## src/rtl/gray_pkg.sv

```systemverilog
// Shared Gray-code helpers for the up/down counter and the CDC FIFO pointer logic.
// Functions work on GRAY_MAX_WIDTH-bit values; narrower callers zero-extend.
package gray_pkg;

  localparam int GRAY_MAX_WIDTH = 32;

  function automatic logic [GRAY_MAX_WIDTH-1:0] bin2gray(input logic [GRAY_MAX_WIDTH-1:0] b);
    return b ^ (b >> 1);
  endfunction

  // Prefix XOR from the MSB down; zero-extended inputs decode correctly.
  function automatic logic [GRAY_MAX_WIDTH-1:0] gray2bin(input logic [GRAY_MAX_WIDTH-1:0] g);
    logic [GRAY_MAX_WIDTH-1:0] b;
    b[GRAY_MAX_WIDTH-1] = g[GRAY_MAX_WIDTH-1];
    for (int i = GRAY_MAX_WIDTH - 2; i >= 0; i--) begin
      b[i] = b[i+1] ^ g[i];
    end
    return b;
  endfunction

  function automatic logic onehot_diff(input logic [GRAY_MAX_WIDTH-1:0] a,
                                       input logic [GRAY_MAX_WIDTH-1:0] b);
    logic [GRAY_MAX_WIDTH-1:0] x;
    x = a ^ b;
    return (x != '0) && ((x & (x - 1)) == '0);
  endfunction

endpackage

```

## src/rtl/gray_step_checker.sv

```systemverilog
// Sticky monitor that flags any Gray step changing other than exactly one bit.
module gray_step_checker
  import gray_pkg::*;
#(
  parameter int WIDTH = 12
) (
  input  logic             clk,
  input  logic             rst_n,
  input  logic             step_valid,
  input  logic [WIDTH-1:0] gray_prev,
  input  logic [WIDTH-1:0] gray_next,
  output logic             err
);

  logic step_ok;

  always_comb begin
    step_ok = onehot_diff(GRAY_MAX_WIDTH'(gray_prev), GRAY_MAX_WIDTH'(gray_next));
  end

  always_ff @(posedge clk) begin
    if (!rst_n) begin
      err <= 1'b0;
    end else if (step_valid && !step_ok) begin
      err <= 1'b1;
    end
  end

endmodule

```

## src/rtl/gray_counter_ud.sv

```systemverilog
// Parametrised up/down Gray counter with load, aligned binary mirror,
// zero-landing pulse and an independent single-bit-change checker.
module gray_counter_ud
  import gray_pkg::*;
#(
  parameter int WIDTH = 12
) (
  input  logic             clk,
  input  logic             rst_n,
  input  logic             en,
  input  logic             dir,
  input  logic             load,
  input  logic [WIDTH-1:0] load_val,
  output logic [WIDTH-1:0] bin_cnt,
  output logic [WIDTH-1:0] gray_cnt,
  output logic             sig,
  output logic             err
);

  logic [WIDTH-1:0] bin_next;
  logic [WIDTH-1:0] gray_next;
  logic             step;

  always_comb begin
    step     = en && !load;
    bin_next = bin_cnt;
    if (load) begin
      bin_next = load_val;
    end else if (en) begin
      bin_next = dir ? bin_cnt + 1'b1 : bin_cnt - 1'b1;
    end
    gray_next = WIDTH'(bin2gray(GRAY_MAX_WIDTH'(bin_next)));
  end

  // Gray is its own register so the checker sees the real Gray state, not a decode of bin_cnt.
  always_ff @(posedge clk) begin
    if (!rst_n) begin
      bin_cnt  <= '0;
      gray_cnt <= '0;
      sig      <= 1'b0;
    end else begin
      bin_cnt  <= bin_next;
      gray_cnt <= gray_next;
      sig      <= step && (gray_next == '0);
    end
  end

  gray_step_checker #(
    .WIDTH(WIDTH)
  ) u_checker (
    .clk       (clk),
    .rst_n     (rst_n),
    .step_valid(step),
    .gray_prev (gray_cnt),
    .gray_next (gray_next),
    .err       (err)
  );

endmodule

```

## config.mk

```make
export PLATFORM = ihp-sg13g2
export DESIGN_NAME = gray_counter_ud
export DESIGN_NICKNAME = d
export VERILOG_FILES = /design/src/rtl/gray_pkg.sv /design/src/rtl/gray_step_checker.sv /design/src/rtl/gray_counter_ud.sv
export SDC_FILE = /design/constraint.sdc
export NUM_CORES = 1
export LEC_CHECK = 0
export BUFFER_PORTS_ARGS = -buffer_cell sg13g2_buf_4
export CORE_MARGIN = 20
export CORE_UTILIZATION = 45
export DETAILED_ROUTE_END_ITERATION = 10
export GPL_ROUTABILITY_DRIVEN = 0
export GPL_TIMING_DRIVEN = 0
export PLACE_DENSITY_LB_ADDON = 0.1
export SLEW_MARGIN = 30
export SYNTH_ARGS = -nofsm -noshare
export SYNTH_HDL_FRONTEND = slang
export SYNTH_HIERARCHICAL = 1
export SYNTH_SLANG_ARGS = --single-unit
```

## constraint.sdc

```tcl
create_clock -name clk -period 5.1 [get_ports clk]
set_input_delay 0.51 -clock clk [delete_from_list [all_inputs] [get_ports clk]]
set_output_delay 0.51 -clock clk [all_outputs]
set_load 0.01 [all_outputs]
```

==> results of run 1 <==
==> metrics by stage <==
step	total power, mW	cell area [um2]	hold slack, ns	std cells
after floorplan	0.396	3410	0.337	235
after global placement	0.444	4000	0.338	276
after detailed placement	0.447	4080	0.349	286
after CTS	0.530	4170	0.365	294
after global routing	0.552	4170	0.388	294
final	0.528	4170	0.361	294
==> how the worst max path moves through the flow <==
stage	endpoint	slack (ns)
after CTS	u_checker/err	2.56
after detailed placement	u_checker/err	2.34
final	u_checker/err	2.56
after floorplan	u_checker/err	2.83
after global routing	u_checker/err	2.28
after global placement	u_checker/err	2.55
==> tightest hold or removal path: cells and delay by family, from the launching register on <==
family          cells  cell delay (ns)
compound gates      2             0.13
flops               1             0.20
==> where the power goes <==
group | switching, mW | internal [mW]
logic | 0.0727 | 0.0732
clock network | 0.0464 | 0.0381
registers | 0.0106 | 0.287
total | 0.130 | 0.398
==> layout by cell type (no fill, tap or decap), types with 3 or more instances in the layout <==
cell / netlist / final
a21oi_1: 10 / 10
a221oi_1: 3 / 3
and2_1: 21 / 21
buf_1: 5 / 15
buf_4: 1 / 47
buf_8: 3 / 3
dfrbpq_1: 25 / 25
inv_1: 6 / 9
mux2_1: 5 / 5
nand2_1: 13 / 13
nand2b_1: 7 / 7
nand3_1: 4 / 4
nand4_1: 4 / 4
nor2_1: 15 / 15
nor2b_1: 5 / 5
nor3_1: 5 / 5
nor3_2: 3 / 3
nor4_1: 7 / 7
o21ai_1: 16 / 16
or4_1: 4 / 4
tiehi: 2 / 25
xnor2_1: 22 / 22
xor2_1: 13 / 13
==> layout make-up <==
cell class              count  area (um2)
fillers                   380        2540
multi-input cells         168        1830
plain buffers              11         140
tie cells                  25         181
clock buffers               5        72.6
flip-flops and latches     25        1220
repair buffers             51         668
inverters                   6        32.7
clock inverters             3        16.3
==> cell usage after synthesis (all sizes together) <==
| master | count |
|---|---|
| nand3b | 1 |
| nand3 | 4 |
| and2 | 21 |
| o21ai | 16 |
| nor3 | 8 |
| and3 | 2 |
| dfrbpq | 25 |
| and4 | 2 |
| tiehi | 2 |
| nand2b | 7 |
| or2 | 2 |
| xor2 | 13 |
| or4 | 4 |
| nor2 | 15 |
| a22oi | 2 |
| inv | 6 |
| nor2b | 5 |
| nand4 | 4 |
| buf | 11 |
| nand2 | 13 |
| a21o | 1 |
| mux2 | 5 |
| xnor2 | 22 |
| a221oi | 3 |
| nor4 | 8 |
| a21oi | 10 |
==> sequential cells by signal (all words and copies together), names as in the netlist <==
name           flops
sig                1
bin_cnt           12
u_checker/err      1
gray_cnt          11
==> cells by family after synthesis <==
group,Yosys count
xor+xnor,35
simple gates,96
mux,5
compound gates,32
flops,25
other cells,2
buf+inv,17
==> metal layers <==
layer	global-route usage	up-vias	routed length (um)
Metal1	-	880	-
Metal2	0.135	697	3350
Metal3	0.0953	16	2870
Metal4	0	0	66
Metal5	0	-	0
==> impl_metrics.json, run 1 <==
{
  "grt_pass1_vias": 1650,
  "synth_xor_area_frac": 0.157,
  "num_io_pins": 43,
  "initial_core_util": 0.483,
  "timing.rr.start": "bin_cnt[0]",
  "grt_first_pass_wirelength_um": 9850,
  "ctsResizeCount": 0,
  "cp-start-kind": "input port",
  "ff2ff_path_depth": 14,
  "die_w_um": 125,
  "reg2reg_slack_ns": 2.65,
  "critical-path-top-delay-family": "buffers and inverters",
  "vias_per_cell": 5.42,
  "antennaDiodeCount": 0,
  "relSlewSlack": 0.821,
  "cpMostUsedCell": "buf_1",
  "dpl.hpwl_um": 5230,
  "dieHeight_um": 125,
  "io_buffers": 41,
  "synthTopCellsByArea": "dfrbpq_1 38%, xnor2_1 9.8%, and2_1 5.9%",
  "path_depth": 16,
  "synth_top_area_share": 0.378,
  "finalHoldViolations": 0,
  "worstSetupEndpointType": "register",
  "max_freq_mhz": 394,
  "worstHoldStart": "u_checker/err",
  "clk_pin_slew_ns": 0.06,
  "finalSetupViolations": 0,
  "post-cts-setup-buffer-count": 0,
  "tap_cells": 0,
  "status": "finished, final reports clean",
  "yosysTopAreaCell": "dfrbpq_1",
  "drv_fanout": 0,
  "crit_slowest_cell": "xor2_1",
  "post-route-drc-count": 0,
  "ant_nets": 0,
  "tightestPinTransition_ns": 0.448,
  "grt_max_degree": 9,
  "synth-simple-area-share": 0.283,
  "fin_util": 0.621,
  "dr.pass1.iters": 4,
  "routed_wl_um": 6290,
  "worstSetupStartpoint": "load",
  "wire_per_inst_um": 21.4,
  "final_nets": 310,
  "area_growth_pct": 28.5,
  "yosysWarnings": 4,
  "cts_max_path_buffers": 2,
  "power.density_nw_per_um2": 127,
  "antenna_found_initial": 0,
  "first_iter_violations": 76,
  "finalSetupTns_ns": 0,
  "synth_cells": 212,
  "maxCapViolCount": 0,
  "insertion_delay_ns": 0.20,
  "cts.sinks": 25,
  "slowest_delay_ns": 0.22,
  "setup_ws_ns": 2.56,
  "hold_path_class": "register to register",
  "period_needed_ns": 2.54,
  "required_ns": 5.18,
  "crit_fanout": 8,
  "via_count": 1593,
  "hold_depth": 2,
  "power.static_leakage_nw": 180,
  "fp.coreArea_um2": 6710,
  "gr-usage-all-layers": 0.0563,
  "critPathBufInv": 7,
  "layout-drive-gt1-share": 0.190,
  "worstPathCellList": "buf_4 -> buf_1 -> buf_1 -> buf_1 -> buf_1 -> buf_4 -> buf_1 -> nand2b_1 -> o21ai_1 -> xor2_1 -> xnor2_1 -> nand2_1 -> nor2_1 -> o21ai_1 -> a221oi_1 -> a21oi_1",
  "arrival_ns": 2.63,
  "finalCritPeriodShare": 0.498,
  "clock_skew_ns": 0.00993,
  "synth-compound-area-share": 0.0968,
  "postCtsHoldBufs": 0,
  "r2r-end": "u_checker/err",
  "cts_tree": "built",
  "syn_avg_cell_area_um2": 15.3,
  "ir_drop_uv": 1250,
  "syn_area_um2": 3240,
  "dp_slack_ns": 2.34,
  "synth.area.mux_share": 0.0280,
  "finalMaxSlewViolations": 0,
  "die_area_um2": 15600,
  "yosys_register_bits": 25,
  "critPathKind": "input port to register",
  "synth_comb_area_leader": "simple AND/OR/NAND/NOR gates",
  "rows": 21,
  "grt_overflow_total": 0,
  "rsz0062_at_grt": "no",
  "ys_types": 31,
  "cts_made_buffers": 5,
  "ys_seq_area_frac": 0.378,
  "clock-root-buffer": "buf_4",
  "htree_levels": 2,
  "hold_path_end": "u_checker/err"
}
(Power assumes the default switching activity.)
==> run 2, diff against run 1 <==
Settings changed: ABC_AREA from default to 1, CORE_ASPECT_RATIO from default to 2.
Clock period 5.1 ns to 2.5 ns, I/O delays scaled along.
==> run 2 against run 1 <==
Cell count up 36%. Routed wire length increased by 19%. Combinational power grew to 2.6 times the previous value. Utilization down 0.81 points. Via count grew 24%. First-iteration DRC count up 30%. Highest routed layer unchanged. Sequential share of layout area fell by 4.4 points. Total power grew 120%. Setup slack lost 2.4 ns. Worst hold slack lost 0.13 ns. Critical path type unchanged. Die area rose by 13%. Clock skew decreased by 0.0046 ns.
==> impl_metrics.json, run 2 <==
{
  "status": "finished, final reports clean",
  "slowest_delay_ns": 0.11,
  "grt_max_degree": 9,
  "post-route-drc-count": 0,
  "cpMostUsedCell": "nand2_2",
  "gr-usage-all-layers": 0.0618,
  "layout_commonest_cell": "nand2_1",
  "ir_drop_uv": 2210,
  "cts.sinks": 25,
  "rsz0062_at_grt": "yes",
  "finalHoldViolations": 0,
  "htree_levels": 2,
  "period_needed_ns": 2.38,
  "crit_slowest_cell": "nand3_1",
  "finalMaxSlewViolations": 0,
  "dr.pass1.iters": 4,
  "relSlewSlack": 0.908,
  "drv_fanout": 0,
  "yosysWarnings": 4,
  "yosysMostFrequentCell": "nand2_1",
  "syn_area_um2": 3740,
  "insertion_delay_ns": 0.20,
  "critPathKind": "input port to register",
  "dpl.hpwl_um": 6210,
  "synth_top_area_share": 0.327,
  "clock-root-buffer": "buf_4",
  "initial_core_util": 0.467,
  "wire_per_inst_um": 18.7,
  "routed_wl_um": 7480,
  "critPathBufInv": 4,
  "via_count": 1976,
  "finalCritPeriodShare": 0.954,
  "max_freq_mhz": 419,
  "postCtsHoldBufs": 0,
  "top_regs": "bin_cnt x12, gray_cnt x11",
  "cts_made_buffers": 5,
  "cts_max_path_buffers": 2,
  "layout.cells.non_filler": 399,
  "grt_first_pass_wirelength_um": 11700,
  "tightestPinTransition_ns": 0.231,
  "place_area_um2": 4570,
  "yosysTopAreaCell": "dfrbpq_1",
  "area_growth_pct": 31.3,
  "final_nets": 415,
  "vias_per_cell": 4.95,
  "crit_fanout": 6,
  "ys_seq_area_frac": 0.327,
  "finalInstanceArea_um2": 4920,
  "syn_avg_cell_area_um2": 12.7,
  "finalSetupViolations": 0,
  "power.density_nw_per_um2": 236,
  "antenna_found_initial": 0,
  "cts_tree": "built",
  "layout-drive-gt1-share": 0.236,
  "grt_pass1_vias": 1879,
  "ys_types": 28,
  "worstSetupEndpointType": "register",
  "synthTopCellsByArea": "dfrbpq_1 33%, nand2_1 14%, xnor2_1 10%",
  "power.static_leakage_nw": 213,
  "antennaDiodeCount": 0,
  "largest_reg_flops": 12,
  "hold_path_class": "input port to register",
  "die_area_um2": 17700,
  "synth_cells": 295,
  "largest-register": "bin_cnt",
  "ant_nets": 0,
  "maxCapViolCount": 0,
  "yosys_register_bits": 25,
  "dp_slack_ns": -0.341,
  "arrival_ns": 2.47,
  "layout_common_cells": "60 x nand2_1, 49 x buf_4, 38 x inv_1",
  "rows": 33,
  "required_ns": 2.58,
  "critical-path-top-delay-family": "simple AND/OR/NAND/NOR gates",
  "fp.coreArea_um2": 8020,
  "io_buffers": 41,
  "synthTopCellsByCount": "70 x nand2_1, 37 x inv_1, 27 x nor2_1, 27 x xnor2_1, 25 x dfrbpq_1",
  "tap_cells": 0,
  "setup_ws_ns": 0.116,
  "synth_ff_type": "dfrbpq_1",
  "cp-start-kind": "input port",
  "num_io_pins": 43,
  "clk_pin_slew_ns": 0.05,
  "dieHeight_um": 169,
  "clock_skew_ns": 0.00530,
  "die_w_um": 105,
  "first_iter_violations": 99,
  "grt_overflow_total": 0,
  "place_inst": 368
}
run 2: cell count changes in the layout (fill, tap and decap cells not counted), sizes merged, moves of 8 or more:
cell / previous run / this run
nor4: 8 / 0
and2: 21 / 4
nand2: 13 / 83
nor2: 15 / 28
inv: 9 / 41
buf: 67 / 87
nand3: 4 / 18
run 2: power breakdown:
part | internal, mW | switching (mW)
Sequential | 0.587 | 0.0229
Combinational | 0.184 | 0.197
Clock | 0.0776 | 0.0908
Total | 0.848 | 0.311
run 2: worst paths after layout:
check	from	endpoint	slack, ns	cells past startpoint
max	dir	u_checker/err	0.12	34
min	rst_n	u_checker/err	0.23	3
max reg2reg	bin_cnt[1]	u_checker/err	0.13	32
min reg2reg	u_checker/err	u_checker/err	0.30	2
run 2: kinds of logic (layout without fill, tap and decap cells):
logic type | count (synthesis) | in the layout | synth area share
buf+inv | 47 | 128 | 0.103
flops | 25 | 25 | 0.327
compound gates | 32 | 32 | 0.0838
xor+xnor | 35 | 35 | 0.136
other cells | 2 | 25 | 0.00388
simple gates | 153 | 153 | 0.342
mux | 1 | 1 | 0.00484
run 2: routing by layer:
layer,global-route usage,wire length [um]
Metal2,0.186,4500
Metal3,0.0762,2560
Metal4,0,423
Metal5,0,0
run 2: tightest hold or removal path: cells and delay by family:
| kind | cells | cell delay [ns] |
|---|---|---|
| buffers and inverters | 2 | 0.12 |
| AOI/OAI and AO/OA | 1 | 0.03 |
run 2: metrics by stage:
stage,util,power [mW],hold slack [ns],setup TNS [ns]
floorplan,-,0.859,0.304,0
CTS,0.586,1.14,0.234,0
global placement,0.562,0.962,0.292,-0.0467
detailed placement,0.570,0.971,0.295,-0.341
global route,0.613,1.23,0.230,-0.109
finish,0.613,1.16,0.234,0
run 2: what timing repair did:
action	CTS	global route
pin swaps	0	12
setup endpoints to repair	1	1
setup buffers	4	19
resized for setup	3	18
run 2: final cells by class:
class / instances / area, um2
clock buffer: 5 / 72.6
multi-input combinational: 221 / 2160
inverter: 38 / 216
buffer: 9 / 174
sequential: 25 / 1230
tie: 25 / 181
timing repair buffer: 73 / 869
clock inverter: 3 / 16.3
fill: 504 / 3100
==> run 3, diff against run 2 <==
Settings changed: BUFFER_PORTS_ARGS -buffer_cell sg13g2_buf_4 to default, DONT_BUFFER_PORTS from default to 1.
==> run 3 against run 2 <==
Combinational power decreased by 21%. Die area unchanged. First-iteration DRC count decreased by 31%. Clock power about the same. Register-to-register slack improved by 0.06 ns. Critical path depth decreased by 3. Non-clock buffer count decreased by 51. Via count decreased by 9.9%. Sequential share of layout area increased by 4.3 points. Maximum frequency increased by 3.2%. Global-route usage decreased by 0.32 points. Critical path type unchanged. Critical endpoint unchanged.
==> impl_metrics.json, run 3 (same netlist as run 2, synthesis figures left out) <==
{
  "largest_reg_flops": 12,
  "hold_depth": 1,
  "layout-drive-gt1-share": 0.144,
  "period_needed_ns": 2.31,
  "p_sw_uw": 295,
  "hold_path_end": "gray_cnt[3]",
  "maxCapViolCount": 0,
  "cts_made_buffers": 5,
  "worstHoldStart": "rst_n",
  "area_growth_pct": 12.3,
  "crit_fanout": 8,
  "switching_share": 0.271,
  "clk_pin_slew_ns": 0.05,
  "relSlewSlack": 0.912,
  "die_w_um": 105,
  "top_regs": "bin_cnt x12, gray_cnt x11",
  "first_iter_violations": 68,
  "intPower_uw": 795,
  "ant_nets": 0,
  "clock-root-buffer": "buf_4",
  "fin_util": 0.524,
  "pwr-share-clk": 0.154,
  "routed_wl_um": 7170,
  "r2r-end": "u_checker/err",
  "clock_skew_ns": 0.00605,
  "worstSetupEndpointType": "register",
  "critPathKind": "input port to register",
  "finalSetupTns_ns": 0,
  "power.density_nw_per_um2": 259,
  "grt_max_degree": 9,
  "vias_per_cell": 5.12,
  "io_buffers": 0,
  "gr-usage-all-layers": 0.0586,
  "cts.sinks": 25,
  "max_freq_mhz": 433,
  "layout_commonest_cell": "nand2_1",
  "hold_path_class": "input port to register",
  "grt_overflow_total": 0,
  "p_comb_frac": 0.276,
  "status": "finished, final reports clean",
  "dr.pass1.iters": 4,
  "finalHoldViolations": 0,
  "htree_levels": 2,
  "finalSetupViolations": 0,
  "power.static_leakage_nw": 246,
  "timing.rr.start": "bin_cnt[1]",
  "tightestPinTransition_ns": 0.220,
  "initial_core_util": 0.467,
  "finalMaxSlewViolations": 0,
  "cpMostUsedCell": "nand2_2",
  "required_ns": 2.58,
  "insertion_delay_ns": 0.20,
  "largest-register": "bin_cnt",
  "finalPower_mw": 1.09,
  "ir_drop_uv": 2530,
  "slowest_delay_ns": 0.13,
  "grt_pass1_vias": 1722,
  "num_io_pins": 43,
  "rsz0062_at_grt": "yes",
  "finalCritPeriodShare": 0.924,
  "reg2reg_slack_ns": 0.19,
  "antennaDiodeCount": 0,
  "grt_first_pass_wirelength_um": 11000,
  "cts_tree": "built",
  "tap_cells": 0,
  "cts_max_path_buffers": 2,
  "dieHeight_um": 169,
  "pwr-share-seq": 0.570,
  "dpl.hpwl_um": 5960,
  "postCtsHoldBufs": 0,
  "wire_per_inst_um": 20.6,
  "crit_slowest_cell": "buf_2",
  "die_area_um2": 17700,
  "cp-start-kind": "input port",
  "rows": 33,
  "post-route-drc-count": 0,
  "ff2ff_path_depth": 32,
  "fp.coreArea_um2": 8020,
  "via_count": 1781,
  "final_nets": 364,
  "antenna_found_initial": 0,
  "arrival_ns": 2.39,
  "drv_fanout": 0,
  "layout_common_cells": "62 x nand2_1, 37 x inv_1, 27 x nor2_1, 27 x xnor2_1, 25 x tiehi"
}
## run 3: how the worst max path moves through the flow
stage,start,to,slack [ns],cells past startpoint
floorplan,dir,u_checker/err,0.34,32
global placement,bin_cnt[1],u_checker/err,0.03,32
detailed placement,dir,u_checker/err,-0.24,31
CTS,dir,u_checker/err,0.02,33
global route,bin_cnt[1],u_checker/err,-0.07,32
finish,dir,u_checker/err,0.19,31
## run 3: layer usage
| metal | wire, um | GRT usage | up-vias |
|---|---|---|---|
| Metal5 | 0 | 0 | - |
| Metal4 | 133 | 0 | 0 |
| Metal3 | 2440 | 0.0727 | 30 |
| Metal2 | 4600 | 0.176 | 740 |
| Metal1 | - | - | 1011 |
## run 3: stage by stage
step / cells / hold slack (ns) / area (um2) / setup WS (ns)
finish: 348 / 0.140 / 4200 / 0.189
global route: 348 / 0.129 / 4200 / -0.0668
CTS: 335 / 0.136 / 4070 / 0.0152
detailed placement: 327 / 0.332 / 3980 / -0.237
global placement: 318 / 0.331 / 3910 / 0.0312
floorplan: 318 / 0.304 / 3910 / 0.344
## run 3: power groups by stage
stage          sequential (mW)  clock [mW]  combinational (mW)
2_1_floorplan            0.619           0               0.240
3_3_place_gp             0.630           0               0.276
3_5_place_dp             0.631           0               0.283
4_1_cts                  0.624       0.174               0.286
5_1_grt                  0.627       0.191               0.338
6_report                 0.622       0.168               0.301
## run 3: final cells by class
| type | instances | area, um2 |
|---|---|---|
| Inverter | 38 | 218 |
| Clock inverter | 3 | 16.3 |
| Multi-Input combinational cell | 221 | 2150 |
| Fill cell | 532 | 3820 |
| Tie cell | 25 | 181 |
| Sequential cell | 25 | 1230 |
| Buffer | 9 | 174 |
| Clock buffer | 5 | 72.6 |
| Timing Repair Buffer | 22 | 163 |
## run 3: what timing repair did
item,in CTS,in global routing
setup buffers,0,13
pin swaps,0,6
gates resized for setup,3,13
endpoints found under the setup margin,1,1
## run 3: worst max-delay path: cells and delay by family
family          cells  cell delay [ns]
buf+inv             7             0.57
compound gates      2             0.15
simple gates       21             1.34
xor+xnor            1             0.10
